**config.mk**
```make
export PLATFORM = asap7
export DESIGN_NAME = sensor_poll_scheduler
export DESIGN_NICKNAME = d
export VERILOG_FILES = /design/src/rtl/sensor_sched_pkg.sv /design/src/rtl/sensor_poll_scheduler_period_timer.sv /design/src/rtl/sensor_poll_scheduler.sv
export SDC_FILE = /design/constraint.sdc
export NUM_CORES = 1
export LEC_CHECK = 0
export ABC_AREA = 0
export BUFFER_PORTS_ARGS = -buffer_cell BUFx4_ASAP7_75t_R
export CORE_MARGIN = 1.2
export CORE_UTILIZATION = 60
export CORNER = TC
export CTS_CLUSTER_SIZE = 28
export DETAILED_ROUTE_END_ITERATION = 6
export PLACE_DENSITY = 0.83
export SETUP_SLACK_MARGIN = 10.0
export SLEW_MARGIN = 40
export SYNTH_ARGS = -nofsm -noshare
export SYNTH_HDL_FRONTEND = slang
export SYNTH_SLANG_ARGS = --single-unit
```
**constraint.sdc**
```tcl
# times in ps, capacitances in fF
create_clock -name clk -period 720 [get_ports clk]
set_input_delay 72 -clock clk [delete_from_list [all_inputs] [get_ports clk]]
set_output_delay 72 -clock clk [all_outputs]
set_load 3 [all_outputs]
```
**src/rtl/sensor_sched_pkg.sv**
```systemverilog
// Shared types and constants for the sensor poll scheduler: FSM states,
// sensor selection, host command bytes and frame tag bytes.
package sensor_sched_pkg;

   typedef enum logic [2:0] {
      IDLE,
      START,
      WAIT,
      TX_TAG,
      TX_HI,
      TX_LO
   } state_t;

   typedef enum logic {
      SEL_DHT,
      SEL_HC
   } sel_t;

   localparam logic [7:0] CMD_T    = 8'h54;
   localparam logic [7:0] CMD_D    = 8'h44;
   localparam logic [7:0] CMD_AUTO = 8'h41;
   localparam logic [7:0] CMD_STOP = 8'h53;

   localparam logic [7:0] TAG_T   = 8'h54;
   localparam logic [7:0] TAG_D   = 8'h44;
   localparam logic [7:0] TAG_ERR = 8'h45;

   function automatic logic [7:0] sensor_tag(input sel_t sel);
      return (sel == SEL_DHT) ? TAG_T : TAG_D;
   endfunction

endpackage

```
**src/rtl/sensor_poll_scheduler_period_timer.sv**
```systemverilog
// Wrap counter 0..PERIOD-1 with enable and synchronous clear; tick is high
// for the one cycle in which the enabled counter sits on its last value.
module period_timer #(
   parameter int unsigned PERIOD = 16
) (
   input  logic clk,
   input  logic rst,
   input  logic en,
   input  logic clr,
   output logic tick
);

   localparam int W = (PERIOD > 1) ? $clog2(PERIOD) : 1;
   localparam logic [W-1:0] LAST = W'(PERIOD - 1);

   logic [W-1:0] count;

   always_ff @(posedge clk) begin
      if (rst || clr) begin
         count <= '0;
      end else if (en) begin
         count <= (count == LAST) ? '0 : count + 1'b1;
      end
   end

   assign tick = en && (count == LAST);

endmodule

```
**src/rtl/sensor_poll_scheduler.sv**
```systemverilog
// Sequences DHT11 and HC-SR04 measurements from host commands or auto-poll,
// waits for each result with a timeout, and sends it as a 3-byte UART frame.
module sensor_poll_scheduler
   import sensor_sched_pkg::*;
#(
   parameter int unsigned PERIOD_CYCLES  = 100_000_000,
   parameter int unsigned TIMEOUT_CYCLES = 50_000_000
) (
   input  logic        clk,
   input  logic        rst,
   input  logic        cmd_valid,
   input  logic [7:0]  cmd_byte,
   output logic [7:0]  uart_tx,
   output logic        uart_tx_valid,
   input  logic        uart_ready,
   output logic        dht11_start,
   input  logic [15:0] dht11_data,
   input  logic        dht11_data_available,
   output logic        hc_sr04_start,
   input  logic [15:0] hc_sr04_data,
   input  logic        hc_sr04_data_available,
   output logic        busy,
   output logic        auto_active
);

   localparam int TW = (TIMEOUT_CYCLES > 1) ? $clog2(TIMEOUT_CYCLES) : 1;
   localparam logic [TW-1:0] TIMEOUT_LOAD = TW'(TIMEOUT_CYCLES - 1);

   state_t        state;
   sel_t          sel;
   sel_t          last_served;
   logic          pend_t;
   logic          pend_d;
   logic [TW-1:0] timer;
   logic          dht_avail_q;
   logic          hc_avail_q;
   logic [7:0]    byte_hi;
   logic [7:0]    byte_lo;

   logic cmd_t, cmd_d, cmd_auto, cmd_stop;
   logic tick;
   logic dht_rise, hc_rise, sel_rise;

   assign cmd_t    = cmd_valid && (cmd_byte == CMD_T);
   assign cmd_d    = cmd_valid && (cmd_byte == CMD_D);
   assign cmd_auto = cmd_valid && (cmd_byte == CMD_AUTO);
   assign cmd_stop = cmd_valid && (cmd_byte == CMD_STOP);

   assign dht_rise = dht11_data_available && !dht_avail_q;
   assign hc_rise  = hc_sr04_data_available && !hc_avail_q;
   assign sel_rise = (sel == SEL_DHT) ? dht_rise : hc_rise;

   assign busy = (state != IDLE);

   period_timer #(
      .PERIOD(PERIOD_CYCLES)
   ) u_period_timer (
      .clk (clk),
      .rst (rst),
      .en  (auto_active),
      .clr (cmd_auto || cmd_stop),
      .tick(tick)
   );

   always_ff @(posedge clk) begin
      if (rst) begin
         state         <= IDLE;
         sel           <= SEL_DHT;
         last_served   <= SEL_HC;
         pend_t        <= 1'b0;
         pend_d        <= 1'b0;
         timer         <= '0;
         dht_avail_q   <= 1'b0;
         hc_avail_q    <= 1'b0;
         byte_hi       <= '0;
         byte_lo       <= '0;
         uart_tx       <= '0;
         uart_tx_valid <= 1'b0;
         dht11_start   <= 1'b0;
         hc_sr04_start <= 1'b0;
         auto_active   <= 1'b0;
      end else begin
         dht_avail_q   <= dht11_data_available;
         hc_avail_q    <= hc_sr04_data_available;
         dht11_start   <= 1'b0;
         hc_sr04_start <= 1'b0;

         if (cmd_auto) begin
            auto_active <= 1'b1;
         end else if (cmd_stop) begin
            auto_active <= 1'b0;
         end

         case (state)
            IDLE: begin
               if (pend_t || pend_d) begin
                  // Round-robin: on a tie, serve the sensor not served last.
                  if (pend_t && (!pend_d || last_served == SEL_HC)) begin
                     sel         <= SEL_DHT;
                     last_served <= SEL_DHT;
                     pend_t      <= 1'b0;
                  end else begin
                     sel         <= SEL_HC;
                     last_served <= SEL_HC;
                     pend_d      <= 1'b0;
                  end
                  state <= START;
               end
            end
            START: begin
               dht11_start   <= (sel == SEL_DHT);
               hc_sr04_start <= (sel == SEL_HC);
               timer         <= TIMEOUT_LOAD;
               state         <= WAIT;
            end
            WAIT: begin
               if (sel_rise) begin
                  uart_tx            <= sensor_tag(sel);
                  {byte_hi, byte_lo} <= (sel == SEL_DHT) ? dht11_data : hc_sr04_data;
                  uart_tx_valid      <= 1'b1;
                  state              <= TX_TAG;
               end else if (timer == '0) begin
                  uart_tx       <= TAG_ERR;
                  byte_hi       <= sensor_tag(sel);
                  byte_lo       <= 8'h00;
                  uart_tx_valid <= 1'b1;
                  state         <= TX_TAG;
               end else begin
                  timer <= timer - 1'b1;
               end
            end
            TX_TAG: begin
               if (uart_ready) begin
                  uart_tx <= byte_hi;
                  state   <= TX_HI;
               end
            end
            TX_HI: begin
               if (uart_ready) begin
                  uart_tx <= byte_lo;
                  state   <= TX_LO;
               end
            end
            TX_LO: begin
               if (uart_ready) begin
                  uart_tx       <= '0;
                  uart_tx_valid <= 1'b0;
                  state         <= IDLE;
               end
            end
            default: state <= IDLE;
         endcase

         // NOTE: these sets come after the IDLE clear, so as later non-blocking
         // assignments they win: a request arriving while its own sensor is
         // being selected still causes one more measurement.
         if (cmd_t || tick) begin
            pend_t <= 1'b1;
         end
         if (cmd_d || tick) begin
            pend_d <= 1'b1;
         end
      end
   end

endmodule

```
==> results of run 1 <==
[state kept, by name, indices dropped and copies added (netlist names), 3 cells and up]
name                  cells
timer                    26
uart_tx                   8
byte_lo                   8
u_period_timer.count     27
byte_hi                   8
state                     3
[cell usage after synthesis]
master and instances:
AND2x2 33, AND2x4 1, AND3x1 47, AND3x2 1, AND4x1 18, AND5x1 7
AND5x2 2, AO21x1 33, AO221x1 3, AO22x1 1, AO32x1 3, AOI211x1 13
AOI21x1 10, AOI221x1 3, AOI22x1 13, BUFx2 19, BUFx3 7, DFFHQNx1 90
INVx1 60, NAND2x1 38, NAND3x1 2, NOR2x1 23, NOR2x2 1, NOR3x2 1
OA211x2 12, OA21x2 13, OA22x2 2, OAI21x1 20, OAI22x1 9, OR2x2 9
OR3x1 23, OR4x1 10, OR5x1 5, XNOR2x1 1, XNOR2x2 2, XOR2x2 7
[layout make-up]
| type | count | area, µm² |
|---|---|---|
| flip-flops and latches | 90 | 26.2 |
| clock inverters | 1 | 0.0729 |
| well taps | 78 | 2.27 |
| fillers | 587 | 34.9 |
| clock buffers | 15 | 1.57 |
| repair buffers | 62 | 6.44 |
| inverters | 60 | 2.62 |
| multi-input cells | 366 | 39.0 |
[through the flow]
| stage | hold WS [ps] | setup slack [ps] | cell area, µm² | std cells | utilization [%] |
|---|---|---|---|---|---|
| 6_report | 36.0 | 313 | 78.3 | 672 | 69.2 |
| 4_1_cts | 34.2 | 304 | 77.7 | 668 | 68.7 |
| 3_5_place_dp | 61.1 | 302 | 76.1 | 652 | 67.2 |
| 3_3_place_gp | 61.5 | 314 | 76.1 | 652 | 67.2 |
| 2_1_floorplan | 59.1 | 364 | 69.9 | 542 | - |
| 5_1_grt | 31.3 | 296 | 78.3 | 672 | 69.2 |
[power by group through the flow]
stage | logic, mW | clock network (mW) | registers (mW)
after floorplan | 0.222 | 0 | 0.221
after global placement | 0.244 | 0 | 0.229
after detailed placement | 0.246 | 0 | 0.230
after CTS | 0.247 | 0.0864 | 0.223
after global routing | 0.262 | 0.0910 | 0.226
final | 0.250 | 0.0863 | 0.223
[cell families after synthesis]
logic type	after synthesis
buffers and inverters	86
DFF	90
AOI/OAI and AO/OA	135
and+or+nand+nor	221
xor gates and xnor gates	10
[per-layer routing]
metal	vias up	wire length, µm	share of wire, %	global-route usage, %
M5	0	72	5.8	4.06
M6	0	0	0	0
M7	-	0	0	0
M3	246	601	48	16.8
M1	2011	-	-	-
M2	2634	468	38	19.4
M4	72	102	8.2	2.51
[path summary, 6_finish.rpt]
| check | slack [ps] | start | cells past startpoint | to |
|---|---|---|---|---|
| worst min-delay path | 36 | hc_sr04_data_available | 2 | hc_avail_q |
| worst max-delay path | 313 | state[1] | 6 | timer[7] |
| worst max register to register | 313 | state[1] | 6 | timer[7] |
| worst min register to register | 63 | timer[17] | 1 | timer[17] |
[critical path, cell delays in order, from the launching register on]
cell	delay, ps
DFFHQNx1	90
INVx1	44
AND3x1	53
AND2x2	70
NOR3x2	70
AND2x2	40
OA211x2	31
==> run_results.csv, run 1 <==
group,metric,value,unit
run_status,status,"finished clean",
power,p_switching,0.213,mW
sta,max_freq,2460,MHz
yosys,synth_comb_area_leader,"simple AND/OR/NAND/NOR gates",
yosys,syn_nets,588,
clock_tree,tritoncts,"built",
power,seqPwrFrac,40.0,%
detailed_routing,drtIter0Drc,104,
yosys,netlist_area,69.9,µm²
finish,drive_above_1_share,27.3,%
yosys,synth_top_area_share,37.6,%
power,worst_ir_drop_vdd,3530,µV
min_path,min_path_type,"in -> reg",
global_routing,grt_use_total,8.72,%
clock_tree,cts_setup_buffers,0,
global_routing,gr-total-overflow,0,
floorplan,fp-row-count,39,
yosys,synth-seq-cells,90,
critical_path,critPathKind,"reg -> reg",
yosys,synth_compound_area_share,23.5,%
global_routing,grt_pass1_wl,2.06,mm
placement,numPortBuffers,58,
floorplan,ios,59,
sta,setup_viol,0,
finish,layout_common_cells,"DFFHQNx1 (90), BUFx4 (67), INVx1 (60)",
critical_path,endpoint_kind,"flop",
global_routing,grt_max_degree,41,
finish,final_common_cell,"DFFHQNx1",
clock_tree,clockBufferDepth,2,
yosys,synth-xor-area-share,2.32,%
clock_tree,cts_sinks,90,
clock_tree,hold_buffers,0,
sta,period_share,56.5,%
power,p_leak,68.6,nW
detailed_routing,routed_wl,1.24,mm
power,p_comb_share,44.6,%
detailed_routing,routedWlPerCell,1.85,µm
detailed_routing,ant_nets,0,
sta,slew_headroom,54.9,%
detailed_routing,vias,4963,
sta,rsz0062_at_grt,"false",
clock_tree,clk_pin_slew,25,ps
job,maxCapViolCount,0,
finish,area_growth,12.0,%
power,p_int,0.347,mW
clock_tree,cts-root-buf,"BUFx4",
global_routing,grt_pass1_vias,4649,
yosys,yosysSeqAreaShare,37.6,%
sta,fin_skew,4.85,ps
power,p_sw_share,38.0,%
clock_tree,cts_buffers,9,
finish,fin_nets,635,
placement,gp_routability_congestion,0.563,
yosys,syn_avg_cell_area,0.129,µm²
floorplan,die_w,13.2,µm
yosys,ys_types,36,
yosys,yosysWarningCount,1,
sta,maxSlewViolCount,0,
yosys,synth_fa_ha_area_share,0,%
critical_path,crit_required,781,ps
floorplan,initial_core_util,61.8,%
sta,worst_pin_slew,144,ps
clock_tree,cts_max_level,3,
yosys,synth-simple-area-share,30.0,%
clock_tree,clk-insertion-delay-late,66,ps
floorplan,core,113,µm²
finish,diodes,0,
sta,fin_setup_tns,0,ps
detailed_routing,drcViolationCount,0,
power,p_total,0.559,mW
yosys,synth_area_leader_cell,"DFFHQNx1",
placement,hpwl,907,µm
critical_path,worstPathMaxFanout,17,
critical_path,critPathArrivalTime,468,ps
detailed_routing,viasPerCell,7.39,
detailed_routing,dr.pass1.iters,4,
sta,period_needed,407,ps
floorplan,die_y,13.2,µm
yosys,synth.area.top_cells,"DFFHQNx1 (38%), AND3x1 (5.9%), NAND2x1 (4.8%)",
clock_tree,ctsResizeCount,0,
floorplan,die-area,174,µm²
power,clkPwrFrac,15.4,%
critical_path,start_kind,"flop",
power,cellPowerDensity,7150,nW/µm²
yosys,synthCells,542,
sta,hold_viol,0,
No activity file was read; power rests on OpenSTA's default activity.
==> run 2, diff against run 1 <==
--- a/config.mk
+++ b/config.mk
@@ -8,11 +8,11 @@
 export ABC_AREA = 0
 export BUFFER_PORTS_ARGS = -buffer_cell BUFx4_ASAP7_75t_R
 export CORE_MARGIN = 1.2
-export CORE_UTILIZATION = 60
+export CORE_UTILIZATION = 59
 export CORNER = TC
 export CTS_CLUSTER_SIZE = 28
 export DETAILED_ROUTE_END_ITERATION = 6
-export PLACE_DENSITY = 0.83
+export PLACE_DENSITY = 0.82
 export SETUP_SLACK_MARGIN = 10.0
 export SLEW_MARGIN = 40
 export SYNTH_ARGS = -nofsm -noshare
==> constraint.sdc (replaced) <==
# times in ps, capacitances in fF
create_clock -name clk -period 380 [get_ports clk]
set_input_delay 38 -clock clk [delete_from_list [all_inputs] [get_ports clk]]
set_output_delay 38 -clock clk [all_outputs]
set_load 3 [all_outputs]
==> run 2 against run 1 <==
Global-route usage increased by 0.49 points. Critical path depth unchanged. Routed wire length increased by 8.0%. Worst setup slack worse by 300 ps. Clock power up 110%. Non-clock buffer count rose by 23. Hold slack lost 24 ps. Final cell count increased by 3.4%. Via count rose by 2.8%. Core utilization increased by 1.8 points. Die area rose by 1.4%.
==> run_results.csv, run 2 (synthesis gave the netlist of run 1 again) <==
group,metric,value,unit
finish,diodes,0,
detailed_routing,ant_nets,0,
sta,worst_pin_slew,137,ps
min_path,hold_start,"cmd_byte[4]",
critical_path,reg2reg_to,"uart_tx[2]",
sta,period_share,95.9,%
floorplan,die-area,176,µm²
min_path,hold_end,"pend_d",
sta,rsz0062_at_grt,"true",
clock_tree,tritoncts,"built",
clock_tree,cts_max_level,3,
critical_path,crit_buf_inv,0,
floorplan,die_w,13.3,µm
sta,fin_setup_tns,0,ps
detailed_routing,vias,5100,
sta,period_needed,365,ps
critical_path,reg2reg_setup_slack,15,ps
finish,fin_nets,658,
detailed_routing,wl_m4,98,µm
critical_path,endpoint_kind,"flop",
finish,largest_register_ffs,27,
floorplan,initial_core_util,61.4,%
finish,num-fill-cells,588,
detailed_routing,dr.pass1.iters,4,
critical_path,crit_slowest_cell,"DFFHQNx1",
floorplan,fp-row-count,39,
sta,max_freq,2740,MHz
power,worst_ir_drop_vdd,7310,µV
finish,drive_above_1_share,30.1,%
placement,hpwl,982,µm
global_routing,grt_max_degree,27,
run_status,status,"finished clean",
clock_tree,cts_buffers,9,
sta,maxSlewViolCount,0,
sta,fin_skew,5.75,ps
sta,slew_headroom,57.2,%
clock_tree,cts-root-buf,"BUFx4",
critical_path,critPathArrivalTime,415,ps
detailed_routing,routedWlPerCell,1.93,µm
floorplan,core,114,µm²
detailed_routing,viasPerCell,7.34,
power,p_leak,73.4,nW
critical_path,worstPathMaxFanout,16,
finish,top_regs,"u_period_timer.count: 27 flops, timer: 26 flops",
power,cellPowerDensity,13800,nW/µm²
sta,setup_viol,0,
critical_path,critPathKind,"reg -> reg",
clock_tree,cts_sinks,90,
clock_tree,clk_pin_slew,28,ps
finish,area_growth,15.5,%
sta,hold_viol,0,
clock_tree,clk-insertion-delay-late,68,ps
power,p_total,1.12,mW
floorplan,die_y,13.3,µm
detailed_routing,drtIter0Drc,93,
job,maxCapViolCount,0,
detailed_routing,top_layer,"M5",
critical_path,crit_chain,"AND3x1 > AND3x2 > AND5x1 > OAI21x1 > AO221x1 > AOI21x1",
detailed_routing,drcViolationCount,0,
clock_tree,clockBufferDepth,2,
global_routing,grt_pass1_wl,2.19,mm
critical_path,cp_num_cells,6,
critical_path,worstRegToRegCells,6,
critical_path,max_stage_delay,75,ps
critical_path,crit_required,431,ps
global_routing,gr-total-overflow,0,
global_routing,grt_use_total,9.21,%
floorplan,ios,59,
detailed_routing,routed_wl,1.34,mm
placement,gp_routability_congestion,0.562,
min_path,min_path_type,"in -> reg",
placement,numPortBuffers,58,
critical_path,r2r_start,"timer[0]",
global_routing,grt_pass1_vias,4736,
finish,top_register,"u_period_timer.count",
finish,layout_common_cells,"DFFHQNx1 (90), BUFx4 (67), INVx1 (60)",
critical_path,crit_family,"simple AND/OR/NAND/NOR gates",
critical_path,start_kind,"flop",
min_path,min_path_cells,3,
detailed_routing,m3_length,679,µm
detailed_routing,m2Wirelength,507,µm
finish,final_common_cell,"DFFHQNx1",
==> run 2: report_power, final <==
group / internal [mW] / switching (mW)
clock network: 0.0841 / 0.101
registers: 0.364 / 0.0495
logic: 0.246 / 0.273
total: 0.694 / 0.423
==> run 2: layout make-up <==
class	count	area [µm²]	share of cell area, %
Tap cell	78	2.27	2.82
Clock buffer	12	1.59	1.97
Multi-Input combinational cell	366	39.1	48.4
Timing Repair Buffer	85	8.51	10.6
Inverter	60	2.62	3.25
Sequential cell	90	26.2	32.5
Clock inverter	4	0.365	0.452
==> run 2: through the flow <==
| step | utilization (%) | setup slack (ps) | cell area (µm²) | hold WS, ps | cells |
|---|---|---|---|---|---|
| final | 70.9 | 15.4 | 80.7 | 11.6 | 695 |
| after global routing | 70.9 | 5.83 | 80.7 | 6.50 | 695 |
| after CTS | 70.6 | 16.7 | 80.2 | 8.98 | 692 |
| after detailed placement | 68.6 | 22.3 | 78.0 | 62.6 | 672 |
| after global placement | 68.6 | 26.7 | 78.0 | 61.2 | 672 |
| after floorplan | - | 24.2 | 69.9 | 45.0 | 542 |
==> run 2: metal layers <==
| layer | vias up | global-route usage [%] |
|---|---|---|
| M6 | 0 | 0 |
| M4 | 48 | 2.15 |
| M5 | 0 | 3.42 |
| M1 | 2056 | - |
| M3 | 270 | 19.0 |
| M7 | - | 0 |
| M2 | 2726 | 20.2 |
==> run 2: worst max-delay path by stage <==
stage / startpoint / to
2_1_floorplan: auto_active / u_period_timer.count[26]
3_3_place_gp: timer[0] / timer[7]
3_5_place_dp: timer[0] / timer[7]
4_1_cts: timer[0] / timer[7]
5_1_grt: timer[0] / uart_tx[2]
6_report: timer[0] / uart_tx[2]
==> run 2: tightest hold or removal path, cell delays in order <==
cell,delay [ps]
BUFx4,23
OAI22x1,10
OA21x2,23
==> run 2: timing repair <==
item	4_1_cts	5_1_grt
setup endpoints to repair	0	9
hold buffers	4	0
resized for setup	0	1
endpoints found under the hold margin	3	0
setup buffers	0	3
==> run 3, diff against run 2 <==
--- a/config.mk
+++ b/config.mk
@@ -8,11 +8,11 @@
 export ABC_AREA = 0
 export BUFFER_PORTS_ARGS = -buffer_cell BUFx4_ASAP7_75t_R
 export CORE_MARGIN = 1.2
-export CORE_UTILIZATION = 59
+export CORE_UTILIZATION = 60
 export CORNER = TC
 export CTS_CLUSTER_SIZE = 28
 export DETAILED_ROUTE_END_ITERATION = 6
-export PLACE_DENSITY = 0.82
+export PLACE_DENSITY = 0.83
 export SETUP_SLACK_MARGIN = 10.0
 export SLEW_MARGIN = 40
 export SYNTH_ARGS = -nofsm -noshare
==> constraint.sdc (replaced) <==
# times in ps, capacitances in fF
create_clock -name clk -period 450 [get_ports clk]
set_input_delay 45 -clock clk [delete_from_list [all_inputs] [get_ports clk]]
set_output_delay 45 -clock clk [all_outputs]
set_load 3 [all_outputs]
==> run 3 against run 2 <==
Final cell count down 3.0%. Maximum frequency decreased by 4.5%. Clock power up 3%. Cell area decreased by 1.9%. Core utilization shrank 1.0 points. Flip-flop and latch count is the same. Worst setup slack better by 53 ps. Hold slack lost 7.8 ps. Clock-buffer cell count is 1 higher. Global-route usage decreased by 0.27 points. Combinational power decreased by 22%. Critical path type unchanged.
==> run_results.csv, run 3 (synthesis gave the netlist of run 1 again) <==
group,metric,value,unit
run_status,status,"finished clean",
critical_path,crit_chain,"OR5x1 > OR4x1 > OR4x1 > OR5x1 > XNOR2x1 > AND2x4",
detailed_routing,ant_nets,0,
finish,final_common_cell,"DFFHQNx1",
clock_tree,cts_sinks,90,
min_path,min_path_type,"in -> reg",
global_routing,grt_pass1_vias,4656,
sta,fin_skew,5.12,ps
clock_tree,cts_max_level,3,
global_routing,grt_use_total,8.94,%
placement,dp_cells,657,
finish,layout_common_cells,"DFFHQNx1 (90), BUFx4 (67), INVx1 (60)",
clock_tree,cts-root-buf,"BUFx4",
critical_path,crit_buf_inv,0,
critical_path,endpoint_kind,"flop",
sta,slew_headroom,58.6,%
sta,period_share,84.9,%
finish,top_regs,"u_period_timer.count: 27 flops, timer: 26 flops",
detailed_routing,routed_wl,1.26,mm
sta,whs,3.83,ps
sta,fin_setup_tns,0,ps
sta,setup_ws,68.1,ps
floorplan,initial_core_util,61.8,%
clock_tree,clockBufferDepth,2,
critical_path,worstPathMaxFanout,7,
finish,top_register,"u_period_timer.count",
power,p_total,0.949,mW
detailed_routing,viasPerCell,7.38,
sta,setup_viol,0,
placement,hpwl,913,µm
finish,stdcell_count,674,
critical_path,worstSetupStartpoint,"auto_active",
critical_path,crit_path_end,"u_period_timer.count[26]",
finish,largest_register_ffs,27,
sta,maxSlewViolCount,0,
placement,post-place-ws,72.7,ps
clock_tree,cts_setup_buffers,0,
critical_path,crit_required,505,ps
floorplan,die-area,174,µm²
power,p_leak,70.2,nW
critical_path,critPathKind,"reg -> reg",
clock_tree,cts_buffers,9,
placement,place_area,76.5,µm²
power,cellPowerDensity,12000,nW/µm²
global_routing,grt_pass1_wl,2.10,mm
detailed_routing,routedWlPerCell,1.86,µm
detailed_routing,vias,4977,
detailed_routing,drcViolationCount,0,
floorplan,die_w,13.2,µm
floorplan,core,113,µm²
critical_path,critPathArrivalTime,437,ps
floorplan,ios,59,
floorplan,die_y,13.2,µm
critical_path,r2r_start,"auto_active",
finish,fin_nets,637,
detailed_routing,drtIter0Drc,139,
sta,max_freq,2620,MHz
job,maxCapViolCount,0,
finish,final_core_util,69.9,%
placement,gp_routability_congestion,0.562,
finish,area_growth,13.2,%
critical_path,reg2reg_to,"u_period_timer.count[26]",
clock_tree,clk_pin_slew,29,ps
sta,hold_viol,0,
critical_path,reg2reg_setup_slack,68,ps
critical_path,cp_num_cells,6,
finish,stdcell_area,79.1,µm²
critical_path,max_stage_delay,76,ps
floorplan,fp-row-count,39,
placement,numPortBuffers,58,
clock_tree,ctsResizeCount,0,
power,worst_ir_drop_vdd,7620,µV
finish,drive_above_1_share,27.5,%
critical_path,crit_slowest_cell,"DFFHQNx1",
finish,diodes,0,
sta,worst_pin_slew,132,ps
global_routing,grt_max_degree,41,
detailed_routing,dr.pass1.iters,4,
clock_tree,clk-insertion-delay-late,67,ps
clock_tree,tritoncts,"built",
critical_path,crit_family,"simple AND/OR/NAND/NOR gates",
global_routing,gr-total-overflow,0,
finish,num-fill-cells,566,
critical_path,worstRegToRegCells,6,
critical_path,start_kind,"flop",
sta,period_needed,382,ps
sta,rsz0062_at_grt,"false",
## run 3: cell types whose count changed in the layout (fill, tap and decap cells not counted)
cell and delta:
BUFx3 -13, BUFx6f -5, BUFx2 -2, BUFx24 +2, BUFx4f -2, INVx6 -1
NOR2x1 +1, NOR2x2 -1
## run 3: worst min-delay path by stage
| stage | start | to | slack [ps] | depth (start not counted) |
|---|---|---|---|---|
| floorplan | dht11_data_available | dht_avail_q | 52 | 1 |
| global placement | timer[17] | timer[17] | 61 | 1 |
| detailed placement | timer[17] | timer[17] | 62 | 1 |
| CTS | dht11_data_available | dht_avail_q | 2 | 2 |
| global route | hc_sr04_data_available | hc_avail_q | 0.05 | 2 |
| finish | hc_sr04_data_available | hc_avail_q | 4 | 2 |
## run 3: layout make-up
type / instances / area (µm²) / share of cell area [%]
repair buffers: 64 / 6.43 / 8.12
multi-input cells: 366 / 39.0 / 49.3
well taps: 78 / 2.27 / 2.87
clock buffers: 13 / 2.30 / 2.91
clock inverters: 3 / 0.248 / 0.313
inverters: 60 / 2.62 / 3.32
flip-flops and latches: 90 / 26.2 / 33.2
## run 3: routing by layer
layer / global-route usage, % / up-vias / routed length, µm
M1: - / 2014 / -
M5: 3.04 / 0 / 54
M2: 19.2 / 2629 / 470
M3: 18.0 / 271 / 613
M6: 0 / 0 / 0
M4: 3.32 / 63 / 119
M7: 0 / - / 0
## run 3: power breakdown
part	internal [mW]	switching (mW)	total, mW
registers	0.307	0.0477	0.355
logic	0.186	0.216	0.403
clock network	0.108	0.0836	0.191
## run 3: worst reg2reg max path, delay by kind of cell, from the launching register on
kind | cells | stage delay (ps)
AND/OR/NAND/NOR | 5 | 278
XOR/XNOR | 1 | 17
flip-flops | 1 | 76
## run 3: timing repair
action,CTS,global route
endpoints found under the setup margin,0,0
hold endpoints to repair,0,1
hold buffers,0,1
